$ cat config.mk
export PLATFORM = ihp-sg13g2
export DESIGN_NAME = bus_arbiter_flat
export DESIGN_NICKNAME = d
export VERILOG_FILES = /design/src/rtl/bus_arbiter_pkg.sv /design/src/rtl/bus_arbiter_if.sv /design/src/rtl/bus_arbiter_rr_picker.sv /design/src/rtl/bus_arbiter.sv /design/src/flat_wrapper.sv
export SDC_FILE = /design/constraint.sdc
export NUM_CORES = 1
export LEC_CHECK = 0
export BUFFER_PORTS_ARGS = -buffer_cell sg13g2_buf_2
export CAP_MARGIN = 25
export CELL_PAD_IN_SITES_DETAIL_PLACEMENT = 0
export CELL_PAD_IN_SITES_GLOBAL_PLACEMENT = 2
export CORE_MARGIN = 17
export CORE_UTILIZATION = 30
export CTS_BUF_LIST = sg13g2_buf_8
export DETAILED_ROUTE_END_ITERATION = 10
export GPL_ROUTABILITY_DRIVEN = 0
export PLACE_DENSITY = 0.68
export SYNTH_ARGS = -nofsm -noshare
export SYNTH_HDL_FRONTEND = slang
export SYNTH_SLANG_ARGS = --single-unit
$ cat constraint.sdc
create_clock -name clk_i -period 1.55 [get_ports clk_i]
set_input_delay 0.0775 -clock clk_i [delete_from_list [all_inputs] [get_ports clk_i]]
set_output_delay 0.0775 -clock clk_i [all_outputs]
set_load 0.05 [all_outputs]
$ cat src/rtl/bus_arbiter_pkg.sv
// Shared types for the round-robin bus arbiter.
//   trans_e     : bus transfer type driven by the address-phase owner
//   arb_state_e : arbiter FSM state (parked on the default master / owned)
//   HoldW       : width of the per-owner NONSEQ hold counter
package bus_arbiter_pkg;

   // Bus transfer type, same encoding as the system bus.
   typedef enum logic [1:0] {
      TransIdle   = 2'b00,
      TransBusy   = 2'b01,
      TransNonseq = 2'b10,
      TransSeq    = 2'b11
   } trans_e;

   typedef enum logic [0:0] {
      StPark  = 1'b0,
      StOwned = 1'b1
   } arb_state_e;

   localparam int unsigned HoldW = 8;

endpackage

$ cat src/rtl/bus_arbiter_if.sv
// Arbitration handshake bundle between the bus masters and the arbiter.
//   req_i      : per-master bus request
//   trans_i    : transfer type of the current address-phase owner
//   ready_i    : bus ready from the selected slave
//   lock_i     : per-master locked-sequence request (only with BUS_ARB_LOCK_EN)
//   grant_o    : one-hot grant
//   addr_sel_o : address-phase owner index
//   data_sel_o : data-phase owner index
// Modports: slave = arbiter side, master = requester side.
interface bus_arbiter_if #(
   parameter int unsigned NumMasters = 4
);
   import bus_arbiter_pkg::*;

   localparam int unsigned IdxW = $clog2(NumMasters);

   logic [NumMasters-1:0] req_i;
   trans_e                trans_i;
   logic                  ready_i;
`ifdef BUS_ARB_LOCK_EN
   logic [NumMasters-1:0] lock_i;
`endif
   logic [NumMasters-1:0] grant_o;
   logic [IdxW-1:0]       addr_sel_o;
   logic [IdxW-1:0]       data_sel_o;

   modport slave (
`ifdef BUS_ARB_LOCK_EN
      input  lock_i,
`endif
      input  req_i,
      input  trans_i,
      input  ready_i,
      output grant_o,
      output addr_sel_o,
      output data_sel_o
   );

   modport master (
`ifdef BUS_ARB_LOCK_EN
      output lock_i,
`endif
      output req_i,
      output trans_i,
      output ready_i,
      input  grant_o,
      input  addr_sel_o,
      input  data_sel_o
   );

endinterface

$ cat src/rtl/bus_arbiter_rr_picker.sv
// Combinational round-robin picker.
//   req_i   : request vector
//   last_i  : index of the last owner (lowest priority)
//   gnt_o   : one-hot pick
//   idx_o   : index of the pick
//   valid_o : at least one request present
// Scans last+1, last+2, ... with wrap-around, so last_i is only picked when it
// is the sole requester.
module bus_arbiter_rr_picker #(
   parameter int unsigned NumMasters = 4,
   localparam int unsigned IdxW = $clog2(NumMasters)
) (
   input  logic [NumMasters-1:0] req_i,
   input  logic [IdxW-1:0]       last_i,
   output logic [NumMasters-1:0] gnt_o,
   output logic [IdxW-1:0]       idx_o,
   output logic                  valid_o
);

   always_comb begin
      gnt_o   = '0;
      idx_o   = '0;
      valid_o = 1'b0;
      for (int unsigned i = 1; i <= NumMasters; i++) begin
         logic [IdxW-1:0] cand;
         cand = IdxW'((32'(last_i) + i) % NumMasters);
         if (!valid_o && req_i[cand]) begin
            valid_o     = 1'b1;
            idx_o       = cand;
            gnt_o[cand] = 1'b1;
         end
      end
   end

endmodule

$ cat src/rtl/bus_arbiter.sv
// Round-robin bus arbiter sharing the system bus among NumMasters masters.
// Registers a one-hot grant, the address-phase owner index and the data-phase
// owner index; re-arbitrates only at transfer boundaries.
//   clk_i  : bus clock
//   rst_ni : asynchronous active-low reset
//   bus_io : bus_arbiter_if.slave (req/trans/ready[/lock] in, grant/selects out)
// Optional feature macro: BUS_ARB_LOCK_EN adds lock_i; a locked owner keeps the
// bus regardless of request or hold quota.
module bus_arbiter
   import bus_arbiter_pkg::*;
#(
   parameter int unsigned NumMasters    = 4,
   parameter int unsigned MaxHold       = 8,
   parameter int unsigned DefaultMaster = 0
) (
   input  logic          clk_i,
   input  logic          rst_ni,
   bus_arbiter_if.slave  bus_io
);

   localparam int unsigned IdxW = $clog2(NumMasters);

   localparam logic [NumMasters-1:0] DefGrant = NumMasters'(1) << DefaultMaster;
   localparam logic [IdxW-1:0]       DefIdx   = IdxW'(DefaultMaster);
   localparam logic [HoldW-1:0]      MaxHoldC = HoldW'(MaxHold);

   arb_state_e            state_q, state_d;
   logic [NumMasters-1:0] grant_q, grant_d;
   logic [IdxW-1:0]       addr_sel_q, addr_sel_d;
   logic [IdxW-1:0]       data_sel_q, data_sel_d;
   logic [HoldW-1:0]      hold_q, hold_d;

   logic [NumMasters-1:0] owner_oh;
   logic                  others_req;
   logic                  lock_owner;
   logic                  is_idle, is_nonseq;
   logic [HoldW-1:0]      hold_next;
   logic                  quota_exh;
   logic                  eff_req;
   logic                  handover;

   logic [NumMasters-1:0] pick_oh;
   logic [IdxW-1:0]       pick_idx;
   logic                  pick_vld;

   // ---------------------------------------------------------------------------
   // Owner status
   // ---------------------------------------------------------------------------
   assign owner_oh   = NumMasters'(1) << addr_sel_q;
   assign others_req = |(bus_io.req_i & ~owner_oh);
   assign is_idle    = (bus_io.trans_i == TransIdle);
   assign is_nonseq  = (bus_io.trans_i == TransNonseq);

`ifdef BUS_ARB_LOCK_EN
   assign lock_owner = (state_q == StOwned) && bus_io.lock_i[addr_sel_q];
`else
   assign lock_owner = 1'b0;
`endif

   // Count including the NONSEQ accepted this cycle, so the owner issues at most
   // MaxHold NONSEQs while others wait and the last of them is the handover point.
   always_comb begin
      hold_next = hold_q;
      if (bus_io.ready_i && is_nonseq && (hold_q != MaxHoldC)) begin
         hold_next = hold_q + 1'b1;
      end
   end

   assign quota_exh = (hold_next == MaxHoldC) && others_req && !lock_owner;
   assign eff_req   = bus_io.req_i[addr_sel_q] && !quota_exh;

   // BUSY/SEQ and ready low never qualify, so bursts are never split.
   assign handover = bus_io.ready_i && !lock_owner && (is_idle || (is_nonseq && !eff_req));

   // ---------------------------------------------------------------------------
   // Round-robin pick; in park addr_sel_q is DefaultMaster so the scan starts
   // after it.
   // ---------------------------------------------------------------------------
   bus_arbiter_rr_picker #(
      .NumMasters (NumMasters)
   ) u_rr_picker (
      .req_i   (bus_io.req_i),
      .last_i  (addr_sel_q),
      .gnt_o   (pick_oh),
      .idx_o   (pick_idx),
      .valid_o (pick_vld)
   );

   // ---------------------------------------------------------------------------
   // Next state
   // ---------------------------------------------------------------------------
   always_comb begin
      state_d    = state_q;
      grant_d    = grant_q;
      addr_sel_d = addr_sel_q;
      unique case (state_q)
         StPark: begin
            if (bus_io.ready_i && pick_vld) begin
               state_d    = StOwned;
               grant_d    = pick_oh;
               addr_sel_d = pick_idx;
            end
         end
         StOwned: begin
            if (handover) begin
               if (pick_vld) begin
                  grant_d    = pick_oh;
                  addr_sel_d = pick_idx;
               end else begin
                  state_d    = StPark;
                  grant_d    = DefGrant;
                  addr_sel_d = DefIdx;
               end
            end
         end
         default: begin
            state_d    = StPark;
            grant_d    = DefGrant;
            addr_sel_d = DefIdx;
         end
      endcase
   end

   // Data phase belongs to the previously accepted address phase.
   assign data_sel_d = bus_io.ready_i ? addr_sel_q : data_sel_q;

   assign hold_d = (grant_d != grant_q) ? '0 : hold_next;

   // ---------------------------------------------------------------------------
   // State registers
   // ---------------------------------------------------------------------------
   always_ff @(posedge clk_i or negedge rst_ni) begin
      if (!rst_ni) begin
         state_q    <= StPark;
         grant_q    <= DefGrant;
         addr_sel_q <= DefIdx;
         data_sel_q <= DefIdx;
         hold_q     <= '0;
      end else begin
         state_q    <= state_d;
         grant_q    <= grant_d;
         addr_sel_q <= addr_sel_d;
         data_sel_q <= data_sel_d;
         hold_q     <= hold_d;
      end
   end

   assign bus_io.grant_o    = grant_q;
   assign bus_io.addr_sel_o = addr_sel_q;
   assign bus_io.data_sel_o = data_sel_q;

endmodule

$ cat src/flat_wrapper.sv
// flat-port wrapper written by rule: the top's interface ports become plain ports
module bus_arbiter_flat import bus_arbiter_pkg::*;
#(
   parameter int unsigned NumMasters    = 4,
   parameter int unsigned MaxHold       = 8,
   parameter int unsigned DefaultMaster = 0
)
  (clk_i, rst_ni, bus_io_req_i, bus_io_trans_i, bus_io_ready_i, bus_io_grant_o, bus_io_addr_sel_o, bus_io_data_sel_o);
  bus_arbiter_if #(.NumMasters(NumMasters)) bus_io_i ();
  input  logic clk_i;
  input  logic rst_ni;
  input wire logic [$bits(bus_io_i.req_i)-1:0] bus_io_req_i;
  input wire logic [$bits(bus_io_i.trans_i)-1:0] bus_io_trans_i;
  input wire logic [$bits(bus_io_i.ready_i)-1:0] bus_io_ready_i;
  output wire logic [$bits(bus_io_i.grant_o)-1:0] bus_io_grant_o;
  output wire logic [$bits(bus_io_i.addr_sel_o)-1:0] bus_io_addr_sel_o;
  output wire logic [$bits(bus_io_i.data_sel_o)-1:0] bus_io_data_sel_o;
  assign bus_io_i.req_i = bus_io_req_i;
  assign bus_io_i.trans_i = bus_io_trans_i;
  assign bus_io_i.ready_i = bus_io_ready_i;
  assign bus_io_grant_o = bus_io_i.grant_o;
  assign bus_io_addr_sel_o = bus_io_i.addr_sel_o;
  assign bus_io_data_sel_o = bus_io_i.data_sel_o;
  bus_arbiter #(.NumMasters(NumMasters), .MaxHold(MaxHold), .DefaultMaster(DefaultMaster)) u_core (.clk_i(clk_i), .rst_ni(rst_ni), .bus_io(bus_io_i));
endmodule
Word level (Yosys, flattened, before mapping)
Cells that the tools add are included.

storage, ports and cells
  flip-flop bits (word level) = 17
  bits of input ports = 9
  output and inout bits = 8

cells by class
  add/subtract/negate cells = 5
  $lt $le $gt $ge = 9
  equal/unequal tests = 6
  shifts and indexed selects = 1
  muxes and demuxes = 44
  bitwise operators = 6
  reductions and logical operators = 23

operators by type and width
  operator                                                     number
  two-way mux 4 bit                                            7
  two-way mux 1 bit                                            16
  two-way mux 8 bit                                            2
  less-than comparator 2 x 3 -> 1 bit (second input constant)  5
  logical AND 1 bit                                            14
  two-way mux 2 bit                                            7
  bitwise OR 4 bit                                             3
  binary-select mux 1 bit (select 2 bit)                       5
  adder 8 x 1 -> 8 bit (second input constant)                 1
  demux 1 bit (select 2 bit)                                   4
  equality test 8 x 4 -> 1 bit (second input constant)         1
  >= comparator 2 x 1 -> 1 bit (second input constant)         4
  inequality test 8 x 4 -> 1 bit (second input constant)       1
  one-hot mux 4 bit (2 select lines)                           1
  zero test 1 bit                                              5
  adder 2 x 1 -> 2 bit (second input constant)                 2
  adder 2 bit (second input constant)                          2
  AND 4 bit                                                    1
  inequality test 4 bit                                        1
  inverter 4 bit                                               1
  one-hot mux 2 bit (2 select lines)                           1
  OR reduction 4 bit                                           1
  << shifter 1 x 2 -> 4 bit (first input constant)             1
  equality test 2 bit (second input constant)                  1
  other kinds (7)                                              7

Depth between registers and ports, before layout
Gate-level depths: netlist of run 1.

  word-level depth = 18
  gate-level depth with buffers = 10

Hierarchy
From an unflattened synthesis of run 1, not the netlist that was laid out.

second synthesis, totals
  cells, all modules = 168
  area total of the unflattened synthesis = 2354.8 um2

by module, submodules not included
  module                 times used  cells an instance  area each (um2)  sequential area each (um2)
  bus_arbiter            1           134                1995.6           832.8
  bus_arbiter_rr_picker  1           34                 359.2            0.0

Least setup slack after synthesis of run 1
No wires, ideal clock.

  kind = reg2reg
  start point = register u_core.addr_sel_q[1], in the netlist u_core.bus_io.addr_sel_o[1]
  end point = register u_core.hold_q[1]
  data arrival time = 1302 ps
  data required time = 1424 ps
  slack = 122 ps
  stages on the path, launching flop included = 10
  path buffers = 3
  period minus slack after synthesis = 1428 ps
  cells stage by stage = dfrbpq_1 > buf_4 > buf_8 > nor4_1 > or3_1 > o21ai_1 > and2_1 > and4_2 > buf_4 > a21oi_1

between the ends
  longest elaborated chain between the ends = 18

ends and longest elaborated chain
  element                                                                                       RTL line            source
  start: declaration                                                                            bus_arbiter.sv:29   logic [IdxW-1:0] addr_sel_q, addr_sel_d;
  start signal: assignment                                                                      bus_arbiter.sv:136  addr_sel_q <= DefIdx;
  start signal: assignment                                                                      bus_arbiter.sv:142  addr_sel_q <= addr_sel_d;
  parallel branches: the longest is 15 deep, another holds less-than comparator 2 x 3 -> 1 bit  n/a
  one-hot mux 4 bit (2 select lines) (*)                                                        bus_arbiter.sv:96   unique case (state_q)
  inequality test 4 bit (*)                                                                     bus_arbiter.sv:127  assign hold_d = (grant_d != grant_q) ? '0 : hold_next;
  two-way mux 8 bit (*)                                                                         bus_arbiter.sv:127
  net u_core.hold_d[1]                                                                          bus_arbiter.sv:31   logic [HoldW-1:0] hold_q, hold_d;
  end signal: assignment                                                                        bus_arbiter.sv:144  hold_q <= hold_d;
  end: declaration                                                                              bus_arbiter.sv:31

Mark *: on every way through the listed nets, which the timed path passes. The select of a mux whose other input is x is not followed.
A chain may end at the register's enable or synchronous reset.

Worst setup path after layout of run 1
  start point = register u_core.addr_sel_q[0], in the netlist u_core.bus_io.addr_sel_o[0]
  end point = register u_core.hold_q[0]

The elaborated chain is that of the path after synthesis.

==> results of run 1 <==
## path summary, 6_finish.rpt
check                                                  from                to  slack (ns)  cells after the start
worst max-delay path            u_core.bus_io.addr_sel_o[0]  u_core.hold_q[0]        0.19                      8
worst min-delay path                      bus_io_trans_i[0]    u_core.state_q        0.17                      3
worst max register to register  u_core.bus_io.addr_sel_o[0]  u_core.hold_q[0]        0.19                      8
worst min register to register             u_core.hold_q[0]  u_core.hold_q[0]        0.31                      2
max in group asynchronous                            rst_ni  u_core.hold_q[5]        1.07                      2
min in group asynchronous                            rst_ni    u_core.state_q        0.18                      1
## power by group through the flow
stage / clock network (µW) / registers, µW / logic, µW
3_5_place_dp: 0 / 815 / 737
3_3_place_gp: 0 / 811 / 736
6_report: 368 / 809 / 746
2_1_floorplan: 0 / 940 / 498
4_1_cts: 377 / 810 / 740
5_1_grt: 400 / 822 / 823
## per-layer routing
metal,part of all wire,global-route usage,up-vias
Metal1,-,-,582
Metal2,0.49,0.0989,501
Metal3,0.50,0.0754,6
Metal4,0.0059,0,0
Metal5,0,0,-
## registers in the layout, indices dropped and copies added (netlist names)
signal                    flops
u_core.hold_q                 8
u_core.bus_io.data_sel_o      2
u_core.state_q                1
u_core.bus_io.grant_o         4
u_core.bus_io.addr_sel_o      2
## logic make-up (layout without fill, tap and decap cells)
kind of cell | Yosys count | after routing | synth area share
simple gates | 65 | 65 | 0.265
compound gates | 28 | 28 | 0.128
buf+inv | 20 | 50 | 0.0941
flops | 17 | 17 | 0.372
xor+xnor | 10 | 10 | 0.0649
mux | 9 | 9 | 0.0754
## layout make-up
type | instances | area (µm²) | area share
timing repair buffer | 32 | 272 | 0.109
inverter | 10 | 54.4 | 0.0219
multi-input combinational | 112 | 1190 | 0.480
clock inverter | 3 | 16.3 | 0.00656
sequential | 17 | 833 | 0.335
clock buffer | 5 | 118 | 0.0474
## cells in the mapped netlist
| library cell | number |
|---|---|
| a21o_1 | 4 |
| a21oi_1 | 11 |
| a221oi_1 | 3 |
| a22oi_1 | 1 |
| and2_1 | 5 |
| and4_2 | 1 |
| buf_2 | 3 |
| buf_4 | 4 |
| buf_8 | 3 |
| dfrbpq_1 | 17 |
| inv_1 | 10 |
| mux2_1 | 6 |
| mux2_2 | 3 |
| nand2_1 | 13 |
| nand2b_1 | 5 |
| nand3_1 | 6 |
| nand3b_1 | 2 |
| nand4_1 | 6 |
| nor2_1 | 14 |
| nor2b_1 | 4 |
| nor3_1 | 1 |
| nor4_1 | 4 |
| nor4_2 | 1 |
| o21ai_1 | 9 |
| or2_1 | 1 |
| or3_1 | 2 |
| xnor2_1 | 6 |
| xor2_1 | 4 |
## through the flow
stage                     cells  instance area, µm²  setup WS (ns)  power (µW)  utilization
after floorplan             149                2240          0.122        1440            -
after global placement      169                2330          0.106        1550        0.327
after detailed placement    169                2330         0.0833        1550        0.327
after CTS                   177                2470         0.0522        1930        0.345
after global routing        179                2490         0.0244        2040        0.348
final                       179                2490          0.188        1920        0.348
## worst reg2reg max path: cells and delay by family, from the launching register on
| kind | cells | stage delay (ns) |
|---|---|---|
| compound gates | 2 | 0.28 |
| xor+xnor | 1 | 0.10 |
| buf+inv | 1 | 0.13 |
| flops | 1 | 0.19 |
| simple gates | 4 | 0.53 |
## layout by cell type, fill, tap and decap left out, drive strengths merged
cell | Yosys | final
mux2 | 9 | 9
a22oi | 1 | 1
nor3 | 1 | 1
nor4 | 5 | 5
o21ai | 9 | 9
xor2 | 4 | 4
nand3 | 6 | 6
or3 | 2 | 2
buf | 10 | 37
inv | 10 | 13
and4 | 1 | 1
and2 | 5 | 5
a221oi | 3 | 3
or2 | 1 | 1
xnor2 | 6 | 6
nand2b | 5 | 5
nand3b | 2 | 2
nand2 | 13 | 13
nor2b | 4 | 4
a21o | 4 | 4
a21oi | 11 | 11
dfrbpq | 17 | 17
nor2 | 14 | 14
nand4 | 6 | 6
## repair_timing
action,in CTS,in global routing
resized for setup,0,3
endpoints found under the setup margin,0,8
setup buffers,0,2
==> metrics.txt, run 1 <==
Max IR drop VDD 4.83 mV; initial antenna violation count 0; share of cells above drive strength 1 0.179; FP Rows 22; final hold slack around 0.17 ns; worst path cell trace buf_2, or2_1, a221oi_1, xor2_1, nor2_1, nand4_1, and4_2, a21oi_1; Synthesis Warnings 1; CTS root buf buf_8; sw frac 0.326; number of global-route vias before repair roughly 1100; top post-synthesis cells by area dfrbpq_1, mux2_1, nor2_1; DIE AREA 14500 µm²; Via density 6.08; syn avg cell area 15.0 µm²; max-slew violations 0; Slew @ Worst Pin 0.235 ns; Final period util 0.878; post-synthesis cell count around 150; slowest cell on the critical path a221oi_1; Syn-to-layout area delta 11.2%; RSZ-0062 raised after global routing no; internal power 1290 µW; first-pass iteration count of the detailed router 4; I/O Pins 17; Crit. End Element register; Metal3 wire len 2.05 mm; type of origin of the critical path register; Routed Wire Length a little over 4 mm; clk sinks 17; die extent in x 120 µm; Pwr Density 773 nW/µm²; final setup vio count 0; chip height 120 µm; DRT Metal2 WL approximately 2.0 mm; Rel. slew slack 0.906; nets between 150 and 200; DRC 0; share of total power in the clock network 0.191; initial core utilization 0.313; arrival time worst endpoint 1.37 ns; CP top delay family simple AND/OR/NAND/NOR gates; WP buf/inv 1; Sw Pwr 628 µW; #FFs+latches synth 17; Crit path required time 1.56 ns; largest net degree at the start of global routing 9; GRT Util Overall 0.0430; Metal4 routed WL ~24 µm; GRT overflow 0; IO Port Bufs 16; Core Area 7150 µm²; Fill cells 489; tap cells 0; total CTS buffers 5; combinational share of power 0.388; Fin Setup TNS 0 ns; Crit path largest cell delay 0.20 ns; Yosys cell types 28; n_diodes 0; Yosys top cell area share 0.372; Initial DRC Count 58; Vias 1089; worst-path fanout max 8; final hold viol count 0; post-route minimum period 1.36 ns; CTS tree done; Avg WL per Cell 22.8 µm; critical path class reg -> reg; max-fanout violation count 0; CTS Buffer Depth 2; status complete, no violations; fmax 734 MHz; clk slew on worst S/H paths 0.03 ns; Max Cap Viol 0; register share of total power 0.421; Clk Latency, worst-skew pair 0.14 ns; Hold Crit Class in -> reg; clk_skew 0.00195 ns; post-synthesis sequential area ratio 0.372; Antenna Violating Nets Remaining 0; first-pass GRT wire length a little over 7 mm; DPL Wire Length 3.22 mm; H-tree depth 2; CTS Hold Bufs 0; leading area contributor after synthesis dfrbpq_1; Pleak a little under 0.3 µW; syn_nets around 160; Synth Cell Area 2240 µm²
(Power assumes the default switching activity.)
==> run 2: changes to the inputs <==
--- a/config.mk
+++ b/config.mk
@@ -6,15 +6,15 @@
 export NUM_CORES = 1
 export LEC_CHECK = 0
 export BUFFER_PORTS_ARGS = -buffer_cell sg13g2_buf_2
-export CAP_MARGIN = 25
+export CAP_MARGIN = 20
 export CELL_PAD_IN_SITES_DETAIL_PLACEMENT = 0
 export CELL_PAD_IN_SITES_GLOBAL_PLACEMENT = 2
 export CORE_MARGIN = 17
-export CORE_UTILIZATION = 30
+export CORE_UTILIZATION = 39
 export CTS_BUF_LIST = sg13g2_buf_8
 export DETAILED_ROUTE_END_ITERATION = 10
 export GPL_ROUTABILITY_DRIVEN = 0
-export PLACE_DENSITY = 0.68
+export PLACE_DENSITY = 0.85
 export SYNTH_ARGS = -nofsm -noshare
 export SYNTH_HDL_FRONTEND = slang
 export SYNTH_SLANG_ARGS = --single-unit
==> metrics.txt, run 2 (same netlist as run 1, synthesis figures left out) <==
status complete, no violations; CTS tree done; slowest cell on the critical path dfrbpq_1; worst-path fanout max 8; CTS Hold Bufs 0; first-pass iteration count of the detailed router 4; share of cells above drive strength 1 0.164; most frequent cells in the layout buf_2, dfrbpq_1, nor2_1, inv_1, nand2_1; DRC 0; I/O Pins 17; Core Area 5410 µm²; clk slew on worst S/H paths around 0.03 ns; CP top delay family simple AND/OR/NAND/NOR gates; DP Worst Slack 0.0918 ns; Biggest register u_core.hold_q; Pleak between 0.15 and 0.2 µW; IO Port Bufs 16; Slew @ Worst Pin about 0.24 ns; Syn-to-layout area delta 10.8%; post-route cell area 2480 µm²; critical path class reg -> reg; nets around 190; Vias 1108; largest net degree at the start of global routing 9; fmax 699 MHz; H-tree depth 2; final non-filler cell total 177; n_diodes 0; Antenna Violating Nets Remaining 0; Routed Wire Length 3.88 mm; first-pass GRT wire length 6.43 mm; Max IR drop VDD 6.55 mV; tap cells 0; final hold viol count 0; Fin Setup TNS 0 ns; total power around 1900 µW; chip height 110 µm; clk sinks 17; crit-path most repeated cell buf_1; final setup vio count 0; Clk Latency, worst-skew pair 0.14 ns; RSZ-0062 raised after global routing no; final worst setup slack 0.120 ns; max-fanout violation count 0; Avg WL per Cell 21.9 µm; initial core utilization 0.413; type of origin of the critical path register; Max Cap Viol 0; total CTS buffers 5; DIE AREA roughly 12000 µm²; Final period util 0.923; Fill cells 349; DPL Wire Length 3.04 mm; dpl cell area roughly 2300 µm²; FP Rows 19; Via density 6.26; Crit path largest cell delay 0.21 ns; worst path cell trace buf_1, buf_1, nand2_1, nor4_1, or3_1, o21ai_1, nand4_1, buf_4, mux2_2; max-slew violations 0; WP buf/inv 3; CTS Buffer Depth 2; Initial DRC Count ~80; initial antenna violation count 0; die extent in x 110 µm; number of global-route vias before repair 1106; GRT overflow 0; post-route minimum period roughly 1.4 ns; clk_skew 0.00231 ns; placed insts 168; Pwr Density 773 nW/µm²; Hold Crit Class in -> reg; Crit path required time 1.57 ns; max reg flops 8; GRT Util Overall 0.0476; Rel. slew slack 0.904; Crit. End Element register; CTS root buf buf_8; arrival time worst endpoint 1.45 ns
run 2: cell types whose count changed in the layout (fill, tap and decap cells not counted):
cell / before / now
buf_2: 22 / 17
buf_1: 10 / 11
buf_4: 0 / 2
run 2: final timing paths:
path,start,end,slack (ns),cells after the start
worst max-delay path,u_core.bus_io.addr_sel_o[0],u_core.bus_io.grant_o[3],0.12,9
min in group asynchronous,rst_ni,u_core.hold_q[3],0.16,1
worst min register to register,u_core.bus_io.grant_o[0],u_core.bus_io.grant_o[0],0.31,2
worst max register to register,u_core.bus_io.addr_sel_o[0],u_core.bus_io.grant_o[3],0.12,9
worst min-delay path,bus_io_trans_i[0],u_core.state_q,0.15,3
max in group asynchronous,rst_ni,u_core.bus_io.grant_o[1],1.10,2
run 2: timing repair:
item | CTS | global route
resized for setup | 0 | 2
endpoints found under the setup margin | 0 | 11
setup buffers | 0 | 1
run 2: tightest hold or removal path: stages:
cell,delay (ns)
buf_2,0.06
o21ai_1,0.06
o21ai_1,0.03
run 2: power by group:
group          internal (µW)  switching [µW]  total, µW
clock                    243             122        364
sequential               754            68.8        823
combinational            294             434        728
total                   1290             624       1920
run 2: stage by stage:
stage          hold slack [ns]   util
3_5_place_dp             0.294  0.430
6_report                 0.153  0.458
5_1_grt                  0.161  0.458
4_1_cts                  0.148  0.455
2_1_floorplan            0.175      -
3_3_place_gp             0.288  0.430
run 2: final cells by class:
type                       count  area, µm²  area share
multi-input combinational    112       1190       0.482
inverter                      10       54.4      0.0220
clock buffer                   5        118      0.0476
timing repair buffer          30        263       0.106
sequential                    17        833       0.336
clock inverter                 3       16.3     0.00659
run 2: metal layers:
layer   wire length, µm  track usage
Metal2             1930        0.115
Metal3             1830       0.0790
Metal4              112      0.00119
Metal5                0            0
